`config.mk`:
```
export PLATFORM = asap7
export DESIGN_NAME = dcc_bit_decoder_flat
export DESIGN_NICKNAME = d
export VERILOG_FILES = /design/src/rtl/dcc_bit_decoder_pkg.sv /design/src/rtl/dcc_bit_decoder_if.sv /design/src/rtl/dcc_sync_edge.sv /design/src/rtl/dcc_bit_decoder.sv /design/src/flat_wrapper.sv
export SDC_FILE = /design/constraint.sdc
export NUM_CORES = 1
export LEC_CHECK = 0
export BUFFER_PORTS_ARGS = -buffer_cell BUFx3_ASAP7_75t_R
export CAP_MARGIN = 15
export CORE_ASPECT_RATIO = 1.5
export CORE_UTILIZATION = 51
export CORNER = WC
export CTS_CLUSTER_SIZE = 14
export DETAILED_ROUTE_END_ITERATION = 10
export PLACE_DENSITY = 0.7
export SLEW_MARGIN = 20
export SYNTH_ARGS = -nofsm -noshare
export SYNTH_HDL_FRONTEND = slang
export SYNTH_SLANG_ARGS = --single-unit
```
`constraint.sdc`:
```
# times in ps, capacitances in fF
create_clock -name clk -period 1310 [get_ports clk]
set_input_delay 393 -clock clk [delete_from_list [all_inputs] [get_ports clk]]
set_output_delay 393 -clock clk [all_outputs]
set_load 5 [all_outputs]
```
`src/rtl/dcc_bit_decoder_pkg.sv`:
```
// Shared definitions for the DCC bit decoder.
//   dcc_state_e : decoder FSM states (HUNT, LOW, HIGH)
//   dcc_cls_e   : half-period classes (CLS_NONE, CLS_ONE, CLS_ZERO)
//   DEF_*       : default timing windows in clk cycles. They bracket the
//                 encoder prescaler, which emits 8-clk halves for a 1 and
//                 16-clk halves for a 0.
//   classify()  : maps a half-period length onto a class.
package dcc_bit_decoder_pkg;

    typedef enum logic [1:0] {
        HUNT = 2'd0,
        LOW  = 2'd1,
        HIGH = 2'd2
    } dcc_state_e;

    typedef enum logic [1:0] {
        CLS_NONE = 2'd0,
        CLS_ONE  = 2'd1,
        CLS_ZERO = 2'd2
    } dcc_cls_e;

    localparam int unsigned DEF_CNT_W    = 8;
    localparam int unsigned DEF_ONE_MIN  = 6;
    localparam int unsigned DEF_ONE_MAX  = 11;
    localparam int unsigned DEF_ZERO_MIN = 13;
    localparam int unsigned DEF_ZERO_MAX = 20;
    localparam int unsigned DEF_PRE_MIN  = 10;

    function automatic dcc_cls_e classify(input int unsigned cnt,
                                          input int unsigned one_min,
                                          input int unsigned one_max,
                                          input int unsigned zero_min,
                                          input int unsigned zero_max);
        if (cnt >= one_min && cnt <= one_max) return CLS_ONE;
        if (cnt >= zero_min && cnt <= zero_max) return CLS_ZERO;
        return CLS_NONE;
    endfunction

endpackage

```
`src/rtl/dcc_bit_decoder_if.sv`:
```
// Decoded bit stream from the DCC bit decoder to the packet assembler.
//   bit_valid    : 1-cycle pulse, a bit has been decoded
//   bit_value    : decoded bit, meaningful only while bit_valid is high
//   bit_error    : 1-cycle pulse, framing error or timeout
//   preamble_ok  : level, run of consecutive 1s has reached the preamble length
//   packet_start : 1-cycle pulse with bit_valid when a 0 follows a preamble
// master = decoder side, slave = assembler side.
interface dcc_bit_decoder_if;

    logic bit_valid;
    logic bit_value;
    logic bit_error;
    logic preamble_ok;
    logic packet_start;

    modport master (
        output bit_valid, bit_value, bit_error, preamble_ok, packet_start
    );

    modport slave (
        input bit_valid, bit_value, bit_error, preamble_ok, packet_start
    );

endinterface

```
`src/rtl/dcc_sync_edge.sv`:
```
// Two-flop synchronizer with registered edge pulses.
//   clk, reset_n : clock and asynchronous active-low reset
//   din          : asynchronous input
//   rise, fall   : 1-cycle pulses, registered, for a synchronized 0->1 / 1->0
// RESET_LEVEL is the idle level of the line; every stage resets to it so that
// releasing reset on an idle line never produces a pulse.
module dcc_sync_edge #(
    parameter bit RESET_LEVEL = 1'b1
) (
    input  logic clk,
    input  logic reset_n,
    input  logic din,
    output logic rise,
    output logic fall
);

    logic sync1;
    logic sync2;
    logic prev;

    // NOTE: every flop here uses <= so all stages sample the values from
    // before the clock edge; blocking assignments would collapse the chain.
    always_ff @(posedge clk or negedge reset_n) begin
        if (!reset_n) begin
            sync1 <= RESET_LEVEL;
            sync2 <= RESET_LEVEL;
            prev  <= RESET_LEVEL;
            rise  <= 1'b0;
            fall  <= 1'b0;
        end else begin
            sync1 <= din;
            sync2 <= sync1;
            prev  <= sync2;
            rise  <= sync2 & ~prev;
            fall  <= ~sync2 & prev;
        end
    end

endmodule

```
`src/rtl/dcc_bit_decoder.sv`:
```
// DCC bit decoder: recovers bits from a DCC waveform by timing half-periods.
//   clk, reset_n : clock and asynchronous active-low reset
//   dcc_in       : DCC waveform, asynchronous to clk, idles high
//   bus          : decoded bit stream (bit_valid, bit_value, bit_error,
//                  preamble_ok, packet_start), all registered
// A bit is a low half followed by a high half of the same class. An event
// caused by a dcc_in edge appears three clk edges after the edge that first
// samples the new level.
module dcc_bit_decoder
    import dcc_bit_decoder_pkg::*;
#(
    parameter int unsigned CNT_W    = DEF_CNT_W,
    parameter int unsigned ONE_MIN  = DEF_ONE_MIN,
    parameter int unsigned ONE_MAX  = DEF_ONE_MAX,
    parameter int unsigned ZERO_MIN = DEF_ZERO_MIN,
    parameter int unsigned ZERO_MAX = DEF_ZERO_MAX,
    parameter int unsigned PRE_MIN  = DEF_PRE_MIN
) (
    input  logic               clk,
    input  logic               reset_n,
    input  logic               dcc_in,
    dcc_bit_decoder_if.master  bus
);

    if (!(ONE_MIN <= ONE_MAX && ONE_MAX < ZERO_MIN && ZERO_MIN <= ZERO_MAX &&
          ZERO_MAX < (2 ** CNT_W) - 1)) begin : g_bad_timing
        $error("dcc_bit_decoder: timing windows must satisfy ONE_MIN <= ONE_MAX < ZERO_MIN <= ZERO_MAX < 2**CNT_W-1");
    end

    localparam int unsigned RUN_W = $clog2(PRE_MIN + 1);
    localparam logic [CNT_W-1:0] CNT_MAX = {CNT_W{1'b1}};
    localparam logic [CNT_W-1:0] TIMEOUT = CNT_W'(ZERO_MAX + 1);
    localparam logic [RUN_W-1:0] PRE_RUN = RUN_W'(PRE_MIN);

    logic             rise;
    logic             fall;
    logic [CNT_W-1:0] cnt;
    dcc_cls_e         cls;
    dcc_cls_e         stored_cls;
    dcc_state_e       state;
    logic [RUN_W-1:0] ones_run;

    logic bit_valid_q;
    logic bit_value_q;
    logic bit_error_q;
    logic preamble_q;
    logic packet_start_q;

    dcc_sync_edge #(.RESET_LEVEL(1'b1)) u_sync (
        .clk     (clk),
        .reset_n (reset_n),
        .din     (dcc_in),
        .rise    (rise),
        .fall    (fall)
    );

    // cnt holds the number of cycles since the last edge pulse; on an edge
    // pulse cycle it is the length of the half that just ended.
    always_ff @(posedge clk or negedge reset_n) begin
        if (!reset_n) begin
            cnt <= '0;
        end else if (rise || fall) begin
            cnt <= CNT_W'(1);
        end else if (cnt != CNT_MAX) begin
            cnt <= cnt + 1'b1;
        end
    end

    assign cls = classify(32'(cnt), ONE_MIN, ONE_MAX, ZERO_MIN, ZERO_MAX);

    // Edges alternate after synchronization, so LOW only waits for a rise and
    // HIGH only for a fall. An edge wins over the timeout on the same cycle.
    always_ff @(posedge clk or negedge reset_n) begin
        if (!reset_n) begin
            state          <= HUNT;
            stored_cls     <= CLS_NONE;
            ones_run       <= '0;
            bit_valid_q    <= 1'b0;
            bit_value_q    <= 1'b0;
            bit_error_q    <= 1'b0;
            preamble_q     <= 1'b0;
            packet_start_q <= 1'b0;
        end else begin
            bit_valid_q    <= 1'b0;
            bit_error_q    <= 1'b0;
            packet_start_q <= 1'b0;
            case (state)
                HUNT: begin
                    if (fall) state <= LOW;
                end
                LOW: begin
                    if (rise) begin
                        if (cls != CLS_NONE) begin
                            stored_cls <= cls;
                            state      <= HIGH;
                        end else begin
                            bit_error_q <= 1'b1;
                            ones_run    <= '0;
                            preamble_q  <= 1'b0;
                            state       <= HUNT;
                        end
                    end else if (cnt == TIMEOUT) begin
                        bit_error_q <= 1'b1;
                        ones_run    <= '0;
                        preamble_q  <= 1'b0;
                        state       <= HUNT;
                    end
                end
                HIGH: begin
                    if (fall) begin
                        // This falling edge also opens the low half of the next bit.
                        state <= LOW;
                        if (cls == stored_cls) begin
                            bit_valid_q <= 1'b1;
                            bit_value_q <= (cls == CLS_ONE);
                            if (cls == CLS_ONE) begin
                                if (ones_run != PRE_RUN) begin
                                    ones_run   <= ones_run + 1'b1;
                                    preamble_q <= (ones_run == PRE_RUN - 1'b1);
                                end
                            end else begin
                                packet_start_q <= preamble_q;
                                ones_run       <= '0;
                                preamble_q     <= 1'b0;
                            end
                        end else begin
                            bit_error_q <= 1'b1;
                            ones_run    <= '0;
                            preamble_q  <= 1'b0;
                        end
                    end else if (cnt == TIMEOUT) begin
                        bit_error_q <= 1'b1;
                        ones_run    <= '0;
                        preamble_q  <= 1'b0;
                        state       <= HUNT;
                    end
                end
                default: state <= HUNT;
            endcase
        end
    end

    assign bus.bit_valid    = bit_valid_q;
    assign bus.bit_value    = bit_value_q;
    assign bus.bit_error    = bit_error_q;
    assign bus.preamble_ok  = preamble_q;
    assign bus.packet_start = packet_start_q;

endmodule

```
`src/flat_wrapper.sv`:
```
// flat-port wrapper written by rule: the top's interface ports become plain ports
module dcc_bit_decoder_flat import dcc_bit_decoder_pkg::*;
#(
    parameter int unsigned CNT_W    = DEF_CNT_W,
    parameter int unsigned ONE_MIN  = DEF_ONE_MIN,
    parameter int unsigned ONE_MAX  = DEF_ONE_MAX,
    parameter int unsigned ZERO_MIN = DEF_ZERO_MIN,
    parameter int unsigned ZERO_MAX = DEF_ZERO_MAX,
    parameter int unsigned PRE_MIN  = DEF_PRE_MIN
)
  (clk, reset_n, dcc_in, bus_bit_valid, bus_bit_value, bus_bit_error, bus_preamble_ok, bus_packet_start);
  dcc_bit_decoder_if bus_i ();
  input  logic clk;
  input  logic reset_n;
  input  logic dcc_in;
  output wire logic [$bits(bus_i.bit_valid)-1:0] bus_bit_valid;
  output wire logic [$bits(bus_i.bit_value)-1:0] bus_bit_value;
  output wire logic [$bits(bus_i.bit_error)-1:0] bus_bit_error;
  output wire logic [$bits(bus_i.preamble_ok)-1:0] bus_preamble_ok;
  output wire logic [$bits(bus_i.packet_start)-1:0] bus_packet_start;
  assign bus_bit_valid = bus_i.bit_valid;
  assign bus_bit_value = bus_i.bit_value;
  assign bus_bit_error = bus_i.bit_error;
  assign bus_preamble_ok = bus_i.preamble_ok;
  assign bus_packet_start = bus_i.packet_start;
  dcc_bit_decoder #(.CNT_W(CNT_W), .ONE_MIN(ONE_MIN), .ONE_MAX(ONE_MAX), .ZERO_MIN(ZERO_MIN), .ZERO_MAX(ZERO_MAX), .PRE_MIN(PRE_MIN)) u_core (.clk(clk), .reset_n(reset_n), .dcc_in(dcc_in), .bus(bus_i));
endmodule
```
==> qor.txt, run 1 <==
DP HPWL -> 246 um
Final WL -> 314 um
Run status -> completed
Combinational power share -> 0.313
Slowest-stage cell, CP -> DFFASRHQNx1
CP cell instances -> INVx1 > BUFx3
Distinct cells, synth -> 34
Max-cap check violation count -> 0
Die area -> 70.6 sq um
Fin. max-slew vios -> 0
Reg-to-Reg End -> u_core.ones_run[3]$_DFFE_PN0P_
Worst slew margin -> 0.618
Ys Warns -> 1
Worst hold start -> u_core.u_sync.sync1$_DFF_PN1_
I/O pin count -> 8
Routed length per instance -> 1.38 um
Clock power share -> 0.223
Setup TNS -> 0 ps
Internal power -> 21.0 uW
Post-Place Worst Slack -> 771 ps
Root buf cell -> BUFx2
Vias -> 1311
Worst Clk Skew -> 8.50 ps
Net switching power -> 13.0 uW
Levels on crit path -> 2
Non-Filler Instances -> 228
Final hold violation count -> 0
Ys async rst share -> 1.00
Main flop type after synthesis -> DFFASRHQNx1
Maximum clock path buffer count -> 2
Hold WC Path Type -> flip-flop to flip-flop
Die width -> 7.20 um
Antenna diode count -> 0
Hold Crit Depth -> 1
Sinks on Clock Net -> 26
Drt pass-1 iters -> 2
Iter 0 DRT Violations -> 37
Kind of start point of the critical path -> flip-flop
Final period util -> 0.484
Post-cts resize count -> 0
Min-Delay Endpoint -> u_core.u_sync.sync2$_DFF_PN1_
Final min period -> 633 ps
CP Data Arrival Time -> 240 ps
Antenna-violating nets left -> 0
Cells after DPL -> 224
Sw frac -> 0.380
Clock-pin slew on the worst setup and hold paths -> 69 ps
Initial Util -> 0.533
RSZ-0062 raised after global routing -> false
CTS tree -> done
Sequential share of power -> 0.464
Worst reg2reg setup slack -> 792 ps
Overflow after GRT -> 0
Share of post-route cells with drive strength above 1 -> 0.209
Worst vdd ir -> 0.000603 V
Vias/cell -> 5.75
Synth Register Bits -> 26
Worst-Skew Late Latency -> 76 ps
First-pass GRT wire length -> 559 um
Most frequent cells in the layout -> DFFASRHQNx1, TIEHIx1, INVx1
CTS Hold Bufs -> 0
Critical path peak fanout -> 3
Crit path buf inv count -> 2
CTS H-Tree Depth -> 1
Number of post-CTS setup repair buffers -> 0
Post-route DRC -> 0
Worst r2r path cells -> 6
Vias in the first global route -> 1296
Rows -> 28
Fillcell total -> 237
Nets -> 176
CP top delay family -> flip-flops
I/O Buffers -> 7
Reg2reg start -> u_core.cnt[7]$_DFFE_PN0P_
Critical path required time -> 917 ps
Area grow syn2layout -> 14.0%
GRT Util Overall -> 0.0605
Synthesized cell area -> 20.7 sq um
Leakage Power -> 0.219 uW
Core Box Area -> 38.8 sq um
Max Fclk -> 1580 MHz
Final Worst Setup Slack -> 677 ps
Die H -> 9.80 um
Mapped Cells -> 145
Final Hold Slack -> 68.6 ps
Worst slew pin tran -> 122 ps
Pwr per Cell Area -> 1450 mW/mm^2
Post-synthesis sequential area ratio -> 0.476
Crit-path max cell delay -> 99 ps
Mean Syn Cell Area -> 0.143 sq um
Largest net degree at the start of global routing -> 27
Setup CP Type -> flip-flop to output pin
Final setup vio count -> 0
Critical path endpoint category -> output pin
Cts bufs inserted -> 3
Final Wtd Congestion -> 0.508
==> worst reg2reg max path, delay by kind of cell (launching register included) <==
family	cells	stage delay [ps]
AND/OR/NAND/NOR	4	241
flip-flops	1	131
AO/OA/AOI/OAI	2	119
==> Yosys cell counts, types with 3 or more instances <==
cell type / count / area share
OR2x2: 3 / 0.013
AND2x2: 8 / 0.034
DFFASRHQNx1: 26 / 0.48
OA211x2: 3 / 0.017
AND3x1: 6 / 0.025
OR3x1: 10 / 0.042
NOR2x1: 5 / 0.021
INVx1: 21 / 0.044
AOI21x1: 3 / 0.017
AO22x1: 3 / 0.019
AO21x1: 11 / 0.047
BUFx2: 7 / 0.025
NAND2x1: 10 / 0.042
OAI21x1: 3 / 0.017
==> per-layer routing <==
metal,part of all wire,up-vias,track usage,routed length [um]
M1,-,505,-,-
M2,0.32,739,0.109,99
M3,0.59,60,0.145,186
M4,0.070,7,0.0157,22
M5,0.016,0,0.0190,5
M6,0,0,0,0
M7,0,-,0,0
==> registers in the layout (all words and copies together) (netlist names), 2 cells and up <==
name,cells
u_core.cnt,8
u_core.ones_run,4
u_core.stored_cls,2
u_core.state,2
==> per-stage QoR <==
step                      total power (uW)  instance area, sq um  utilization
after global placement                26.8                  23.3        0.600
final                                 34.3                  23.6        0.608
after CTS                             34.5                  23.6        0.608
after floorplan                       26.1                  21.8            -
after global routing                  35.7                  23.6        0.608
after detailed placement              27.0                  23.3        0.600
==> cell type report <==
class                      instances  area [sq um]  share of cell area
clock buffer                       3         0.219             0.00928
clock inverter                     1        0.0729             0.00309
tap                               56          1.63              0.0693
timing repair buffer               7         0.612              0.0260
sequential                        26          9.86               0.418
inverter                          23          1.04              0.0439
multi-input combinational         86          9.01               0.382
tie                               26          1.14              0.0482
==> worst max-delay path by stage <==
stage,startpoint,end,slack [ps]
after floorplan,u_core.bus.preamble_ok$_DFFE_PN0P_,bus_preamble_ok,787
after global placement,u_core.bus.preamble_ok$_DFFE_PN0P_,bus_preamble_ok,773
after detailed placement,u_core.bus.preamble_ok$_DFFE_PN0P_,bus_preamble_ok,771
after CTS,u_core.bus.preamble_ok$_DFFE_PN0P_,bus_preamble_ok,672
after global routing,u_core.bus.preamble_ok$_DFFE_PN0P_,bus_preamble_ok,665
final,u_core.bus.preamble_ok$_DFFE_PN0P_,bus_preamble_ok,677
==> cell families (layout without fill, tap and decap cells) <==
group / Yosys count / count (layout) / share of synthesized area
xor+xnor: 4 / 4 / 0.0317
simple gates: 51 / 51 / 0.229
other cells: 1 / 26 / 0.00211
compound gates: 31 / 31 / 0.175
flops: 26 / 26 / 0.476
buf+inv: 32 / 34 / 0.0860
==> power groups by stage <==
| stage | combinational, uW | sequential (uW) | clock (uW) |
|---|---|---|---|
| after floorplan | 10.1 | 16.0 | 0 |
| after global placement | 10.5 | 16.3 | 0 |
| after detailed placement | 10.7 | 16.3 | 0 |
| after CTS | 10.7 | 15.9 | 7.92 |
| after global routing | 11.4 | 16.0 | 8.31 |
| final | 10.7 | 15.9 | 7.63 |
Note: power is estimated with default switching activity, not from simulation.
==> run 2, diff against run 1 <==
Settings changed: ABC_AREA set to 1.
Clock period 1310 ps to 635 ps, I/O delays scaled along.
==> run 2 against run 1 <==
  * Synthesized area grew 19%
  * Core utilization shrank 2.3 points
  * Design area grew 17%
  * Largest cell class is now multi-input combinational cells
==> qor.txt, run 2 <==
Main flop type after synthesis -> DFFASRHQNx1
Synth top area cells -> DFFASRHQNx1, AOI21x1, OAI21x1, INVx1, NOR2x1
Combinational power share -> 0.442 (+0.129)
Pwr per Cell Area -> 3990 mW/mm^2 (+170%)
Cts bufs inserted -> 3 (unchanged)
FF+latch area -> 9.86 sq um (unchanged)
Post-layout util -> 0.585 (-0.0226)
Vias -> 1468 (+12%)
Synthesized cell area -> 24.6 sq um (+19%)
Fin. max-slew vios -> 0 (unchanged)
Run status -> completed
Largest regs -> u_core.cnt x8, u_core.ones_run x4
Ys async rst share -> 1.00 (unchanged)
Max Fclk -> 2010 MHz
Post-route DRC -> 0 (unchanged)
Critical path required time -> 691 ps (-226 ps)
Routed length per instance -> 1.38 um (about the same)
Most used cell, CP -> OAI21x1
Internal power -> 60.0 uW (+190%)
Area grow syn2layout -> 11.9%
Largest net degree at the start of global routing -> 27 (unchanged)
Critical path endpoint category -> flip-flop
Mapped Cells -> 178 (+23%)
Fillcell total -> 269 (+14%)
Critical path peak fanout -> 7 (+4)
CP cell instances -> INVx2 > NAND2x1 > NOR2x1 > OAI21x1 > NOR3x1 > OAI21x1 > OAI21x1 > NOR2x2 > INVx3 > OAI21x1
Rows -> 31 (+11%)
Nets -> 212 (+20%)
Share of post-route cells with drive strength above 1 -> 0.216 (+0.00704)
Final min period -> 499 ps
Sequential share of power -> 0.412 (-0.052)
Final Wtd Congestion -> 0.504 (-0.73%)
Drt pass-1 iters -> 3 (+1)
Crit-path max cell delay -> 162 ps (+63 ps)
Net switching power -> 49.6 uW (+280%)
Slowest-stage cell, CP -> DFFASRHQNx1
CTS tree -> done
Antenna-violating nets left -> 0 (unchanged)
RSZ-0062 raised after global routing -> false
Mean Syn Cell Area -> 0.138 sq um (-3.2%)
I/O Buffers -> 7 (unchanged)
Number of post-CTS setup repair buffers -> 0 (unchanged)
Reg with most FFs -> u_core.cnt
Maximum clock path buffer count -> 2 (unchanged)
Setup TNS -> 0 ps (unchanged)
Post-cts resize count -> 0 (unchanged)
Worst vdd ir -> 0.00247 V (+310%)
DP HPWL -> 307 um (+25%)
Leakage Power -> 0.258 uW (+18%)
Clock power share -> 0.146 (-0.077)
Vias in the first global route -> 1558 (+20%)
Worst Clk Skew -> 9.07 ps (+0.564 ps)
Sinks on Clock Net -> 26 (unchanged)
CP Data Arrival Time -> 555 ps (+314 ps)
Synth Register Bits -> 26 (unchanged)
Die area -> 80.6 sq um (+14%)
Final hold violation count -> 0 (unchanged)
Post-synthesis sequential area ratio -> 0.401 (-0.0757)
Die width -> 7.67 um (+6.5%)
Die H -> 10.5 um (+7.2%)
Area leader, netlist -> DFFASRHQNx1
Max-cap check violation count -> 0 (unchanged)
Max reg flops -> 8 (unchanged)
Kind of start point of the critical path -> flip-flop
Sw frac -> 0.452 (+0.0717)
Leading cell types by count after synthesis -> INVx1, DFFASRHQNx1, NOR2x1
Synth top area share -> 0.401 (-0.0757)
Worst reg2reg setup slack -> 136 ps (-655 ps)
CTS H-Tree Depth -> 1 (unchanged)
CTS Hold Bufs -> 0 (unchanged)
Most frequent cell after synthesis -> INVx1
Hold WC Path Type -> flip-flop to flip-flop
I/O pin count -> 8 (unchanged)
Commonest non-fill, non-tap cell in the layout -> INVx1
Core Box Area -> 47.0 sq um (+21%)
Most frequent cells in the layout -> INVx1, DFFASRHQNx1, TIEHIx1
Final period util -> 0.785
Iter 0 DRT Violations -> 7 (-81%)
Ys Warns -> 1 (unchanged)
Antenna diode count -> 0 (unchanged)
First-pass GRT wire length -> 661 um (+18%)
Setup CP Type -> flip-flop to flip-flop
Worst-Skew Late Latency -> 77 ps (about the same)
Initial Util -> 0.523 (-0.0102)
Root buf cell -> BUFx2
Area of the multi-input gates -> 11.9 sq um (+32%)
Vias/cell -> 5.44 (-5.4%)
Clock-pin slew on the worst setup and hold paths -> 71 ps (+2 ps)
Worst slew pin tran -> 157 ps (+34.9 ps)
GRT Util Overall -> 0.0625 (+0.00201)
Worst slew margin -> 0.509 (-0.109)
Final setup vio count -> 0 (unchanged)
Distinct cells, synth -> 32 (-5.9%)
Overflow after GRT -> 0 (unchanged)
Final WL -> 372 um (+18%)
[run 2: through the flow]
step           cells  total power [uW]  cell area, sq um  hold WS, ps  worst slack, ps
3_5_place_dp     266              95.1              27.2         71.2              139
5_1_grt          270               115              27.5         73.3              115
2_1_floorplan    203              92.6              25.7         67.2              192
4_1_cts          270               111              27.5         68.9              134
3_3_place_gp     266              93.9              27.2         68.4              151
6_report         270               110              27.5         67.4              136
[run 2: cell type report]
class	count	share of cell area
multi-input combinational	105	0.433
sequential	26	0.358
inverter	40	0.0689
tap	62	0.0657
tie	26	0.0413
timing repair buffer	7	0.0223
clock buffer	3	0.00795
clock inverter	1	0.00265
[run 2: worst paths after layout]
| kind | start | end | cells after the start |
|---|---|---|---|
| max in group asynchronous | reset_n | u_core.u_sync.sync2$_DFF_PN1_ | 1 |
| worst max-delay path | u_core.cnt[2]$_DFFE_PN0P_ | u_core.ones_run[3]$_DFFE_PN0P_ | 10 |
| worst min-delay path | u_core.u_sync.sync1$_DFF_PN1_ | u_core.u_sync.sync2$_DFF_PN1_ | 1 |
| min in group asynchronous | reset_n | u_core.ones_run[0]$_DFFE_PN0P_ | 1 |
| worst min register to register | u_core.u_sync.sync1$_DFF_PN1_ | u_core.u_sync.sync2$_DFF_PN1_ | 1 |
| worst max register to register | u_core.cnt[2]$_DFFE_PN0P_ | u_core.ones_run[3]$_DFFE_PN0P_ | 10 |
[run 2: worst max-delay path: cells and delay by family, from the launching register on]
family	cells	cell delay, ps
buffers and inverters	2	57
AOI/OAI and AO/OA	4	139
DFF	1	162
and+or+nand+nor	4	119
[run 2: cells by family after synthesis]
kind of cell / share of synthesized area
and+or+nand+nor: 0.226
buffers and inverters: 0.113
AOI/OAI and AO/OA: 0.206
DFF: 0.401
xor gates and xnor gates: 0.0522
other: 0.00178
[run 2: power by group through the flow]
stage               Sequential (uW)  Combinational (uW)  Clock [uW]
global route                   46.0                51.7        17.5
detailed placement             46.2                48.9           0
CTS                            45.2                49.1        16.4
global placement               45.8                48.1           0
finish                         45.2                48.6        16.0
floorplan                      41.9                50.7           0
[run 2: routing by layer]
| metal | wire length (um) | global-route usage |
|---|---|---|
| M7 | 0 | 0 |
| M6 | 0 | 0 |
| M5 | 5 | 0.0128 |
| M4 | 16 | 0.0108 |
| M3 | 236 | 0.162 |
| M2 | 114 | 0.109 |
==> run 3, diff against run 2 <==
Settings changed: PLACE_DENSITY 0.7 to 0.73.
Clock period 635 ps to 433 ps, I/O delays scaled along.
==> run 3 against run 2 <==
  * Routed wire length rose by 5.6%
  * Global-route usage rose by 0.37 points
  * Largest cell class unchanged
  * First-iteration DRC count rose to 4.4 times the previous value
  * Design area rose by 8.4%
==> qor.txt, run 3 (same netlist as run 2, synthesis figures left out) <==
Core Box Area -> 47.0 sq um (unchanged)
Maximum clock path buffer count -> 2 (unchanged)
GRT Util Overall -> 0.0662 (+0.00367)
Critical path peak fanout -> 4 (-3)
Clock-pin slew on the worst setup and hold paths -> 71 ps (about the same)
Pwr per Cell Area -> 5850 mW/mm^2 (+46%)
Worst slew pin tran -> 121 ps (-35.9 ps)
Reg-to-Reg End -> u_core.ones_run[3]$_DFFE_PN0P_
Worst reg2reg setup slack -> 3 ps (-134 ps)
CTS tree -> done
Critical path endpoint category -> flip-flop
Die area -> 80.6 sq um (unchanged)
Cts bufs inserted -> 3 (unchanged)
Final min period -> 430 ps (-68.4 ps)
Commonest non-fill, non-tap cell in the layout -> INVx1
Worst r2r path cells -> 11 (+1)
Initial Util -> 0.523 (unchanged)
Largest net degree at the start of global routing -> 27 (unchanged)
Levels on crit path -> 11 (+1)
Hold WC Path Type -> input port to flip-flop
Share of post-route cells with drive strength above 1 -> 0.309 (+0.0923)
Final hold violation count -> 0 (unchanged)
Grt peak-use layer -> M3
Antenna-violating nets left -> 0 (unchanged)
Routed length per instance -> 1.35 um (-2.3%)
Area grow syn2layout -> 21.2%
Worst-Skew Late Latency -> 78 ps (about the same)
CP Data Arrival Time -> 481 ps (-73 ps)
M4 Track Usage GR -> 0.0124 (+0.00155)
Final WL -> 393 um (+5.6%)
Reg with most FFs -> u_core.cnt
DP HPWL -> 319 um (+3.9%)
GR Layer Usage M3 -> 0.167 (+0.00530)
Max-cap check violation count -> 0 (unchanged)
Worst Clk Skew -> 8.77 ps (-0.299 ps)
First-pass GRT wire length -> 701 um (+6.1%)
Sinks on Clock Net -> 26 (unchanged)
Worst slew margin -> 0.621 (+0.112)
Root buf cell -> BUFx2
Placed cell area -> 28.8 sq um (+5.7%)
CP cell instances -> NAND3x2 > BUFx6f > NOR2x2 > NAND2x2 > INVx2 > AND3x4 > INVx2 > OAI21x1 > NOR2x2 > INVx3 > OAI21x1
I/O pin count -> 8 (unchanged)
Final instance area -> 29.8 sq um (+8.4%)
Final setup vio count -> 0 (unchanged)
Drt pass-1 iters -> 2 (-1)
Final period util -> 0.993 (+0.208)
Worst vdd ir -> 0.00383 V (+55%)
M2 Resource Use GR -> 0.114 (+0.00537)
Hold Crit Depth -> 1 (unchanged)
I/O Buffers -> 7 (unchanged)
Iter 0 DRT Violations -> 31 (+24)
Largest regs -> u_core.cnt x8, u_core.ones_run x4
Run status -> completed
Nets -> 234 (+10%)
CTS H-Tree Depth -> 1 (unchanged)
Most frequent cells in the layout -> INVx1, DFFASRHQNx1, TIEHIx1
Fin. max-slew vios -> 0 (unchanged)
Crit path buf inv count -> 4 (+2)
Crit-path max cell delay -> 125 ps (-37 ps)
Antenna diode count -> 0 (unchanged)
CTS Hold Bufs -> 0 (unchanged)
CP startpoint -> u_core.cnt[5]$_DFFE_PN0P_
Die width -> 7.67 um (unchanged)
Max Fclk -> 2320 MHz (+16%)
Slowest-stage cell, CP -> DFFASRHQNx1
Vias in the first global route -> 1640 (+5.3%)
CP top delay family -> simple AND/OR/NAND/NOR gates
Post-route DRC -> 0 (unchanged)
Kind of start point of the critical path -> flip-flop
Vias/cell -> 5.39 (-0.86%)
Crit path capture -> u_core.ones_run[3]$_DFFE_PN0P_
Rows -> 31 (unchanged)
Vias -> 1574 (+7.2%)
Max reg flops -> 8 (unchanged)
Die H -> 10.5 um (unchanged)
Final Hold Slack -> 36.3 ps (-31.1 ps)
Critical path required time -> 484 ps (-207 ps)
Setup CP Type -> flip-flop to flip-flop
Reg2reg start -> u_core.cnt[5]$_DFFE_PN0P_
Final Wtd Congestion -> 0.511 (+1.4%)
Overflow after GRT -> 0 (unchanged)
Leakage Power -> 0.311 uW (+21%)
RSZ-0062 raised after global routing -> true
==> run 3: cell count changes in the layout (fill, tap and decap cells not counted) <==
cell / delta
NOR2x1: -1
INVx2: +2
AND3x4: +2
NOR2x2: +1
BUFx6f: +5
AND3x1: -1
BUFx2: +15
INVx1: -2
BUFx3: +2
AND3x2: -1
==> run 3: worst register-to-register path: cells and delay by family (launching register included) <==
kind            cells  stage delay (ps)
simple gates        5              158
compound gates      2               40
flops               1              125
buf+inv             4               81
==> run 3: layout make-up <==
| cell class | instances | area (sq um) |
|---|---|---|
| fill | 250 | 17.2 |
| multi-input combinational | 105 | 12.2 |
| sequential | 26 | 9.86 |
| timing repair buffer | 29 | 2.61 |
| inverter | 40 | 1.92 |
| tap | 62 | 1.81 |
| tie | 26 | 1.14 |
| clock buffer | 3 | 0.219 |
| clock inverter | 1 | 0.0729 |
==> run 3: power breakdown <==
| part | internal, uW | leakage, uW | switching (uW) |
|---|---|---|---|
| registers | 52.1 | 0.0551 | 7.38 |
| logic | 39.5 | 0.252 | 51.1 |
| clock network | 6.51 | 0.00389 | 17.4 |
| total | 98.1 | 0.311 | 75.8 |
==> run 3: per-stage QoR <==
stage	utilization	setup slack, ps	total power [uW]	std cells	setup TNS (ps)
after floorplan	-	-0.728	136	203	-2.60
after global routing	0.634	-14.0	181	292	-78.3
after global placement	0.612	7.00	148	283	0
final	0.634	2.84	174	292	0
after detailed placement	0.612	0.735	150	283	0
after CTS	0.625	1.90	173	290	0
==> run 3: layer usage <==
layer | up-vias | routed length, um | share of wire
M1 | 636 | - | -
M2 | 884 | 116 | 0.30
M3 | 46 | 249 | 0.63
M4 | 8 | 17 | 0.043
M5 | 0 | 9 | 0.023
M6 | 0 | 0 | 0
M7 | - | 0 | 0
==> run 3: repair_timing <==
| item | 4_1_cts | 5_1_grt |
|---|---|---|
| gates resized for setup | 2 | 4 |
| pin swaps | 7 | 8 |
| endpoints found under the setup margin | 7 | 14 |
| setup buffers | 3 | 2 |
==> run 3: worst min path at each step <==
stage	to	start	slack (ps)
after global placement	u_core.u_sync.sync2$_DFF_PN1_	u_core.u_sync.sync1$_DFF_PN1_	69
after CTS	u_core.u_sync.sync1$_DFF_PN1_	dcc_in	38
after global routing	u_core.u_sync.sync1$_DFF_PN1_	dcc_in	30
after floorplan	u_core.u_sync.sync2$_DFF_PN1_	u_core.u_sync.sync1$_DFF_PN1_	67
after detailed placement	u_core.u_sync.sync2$_DFF_PN1_	u_core.u_sync.sync1$_DFF_PN1_	72
final	u_core.u_sync.sync1$_DFF_PN1_	dcc_in	36
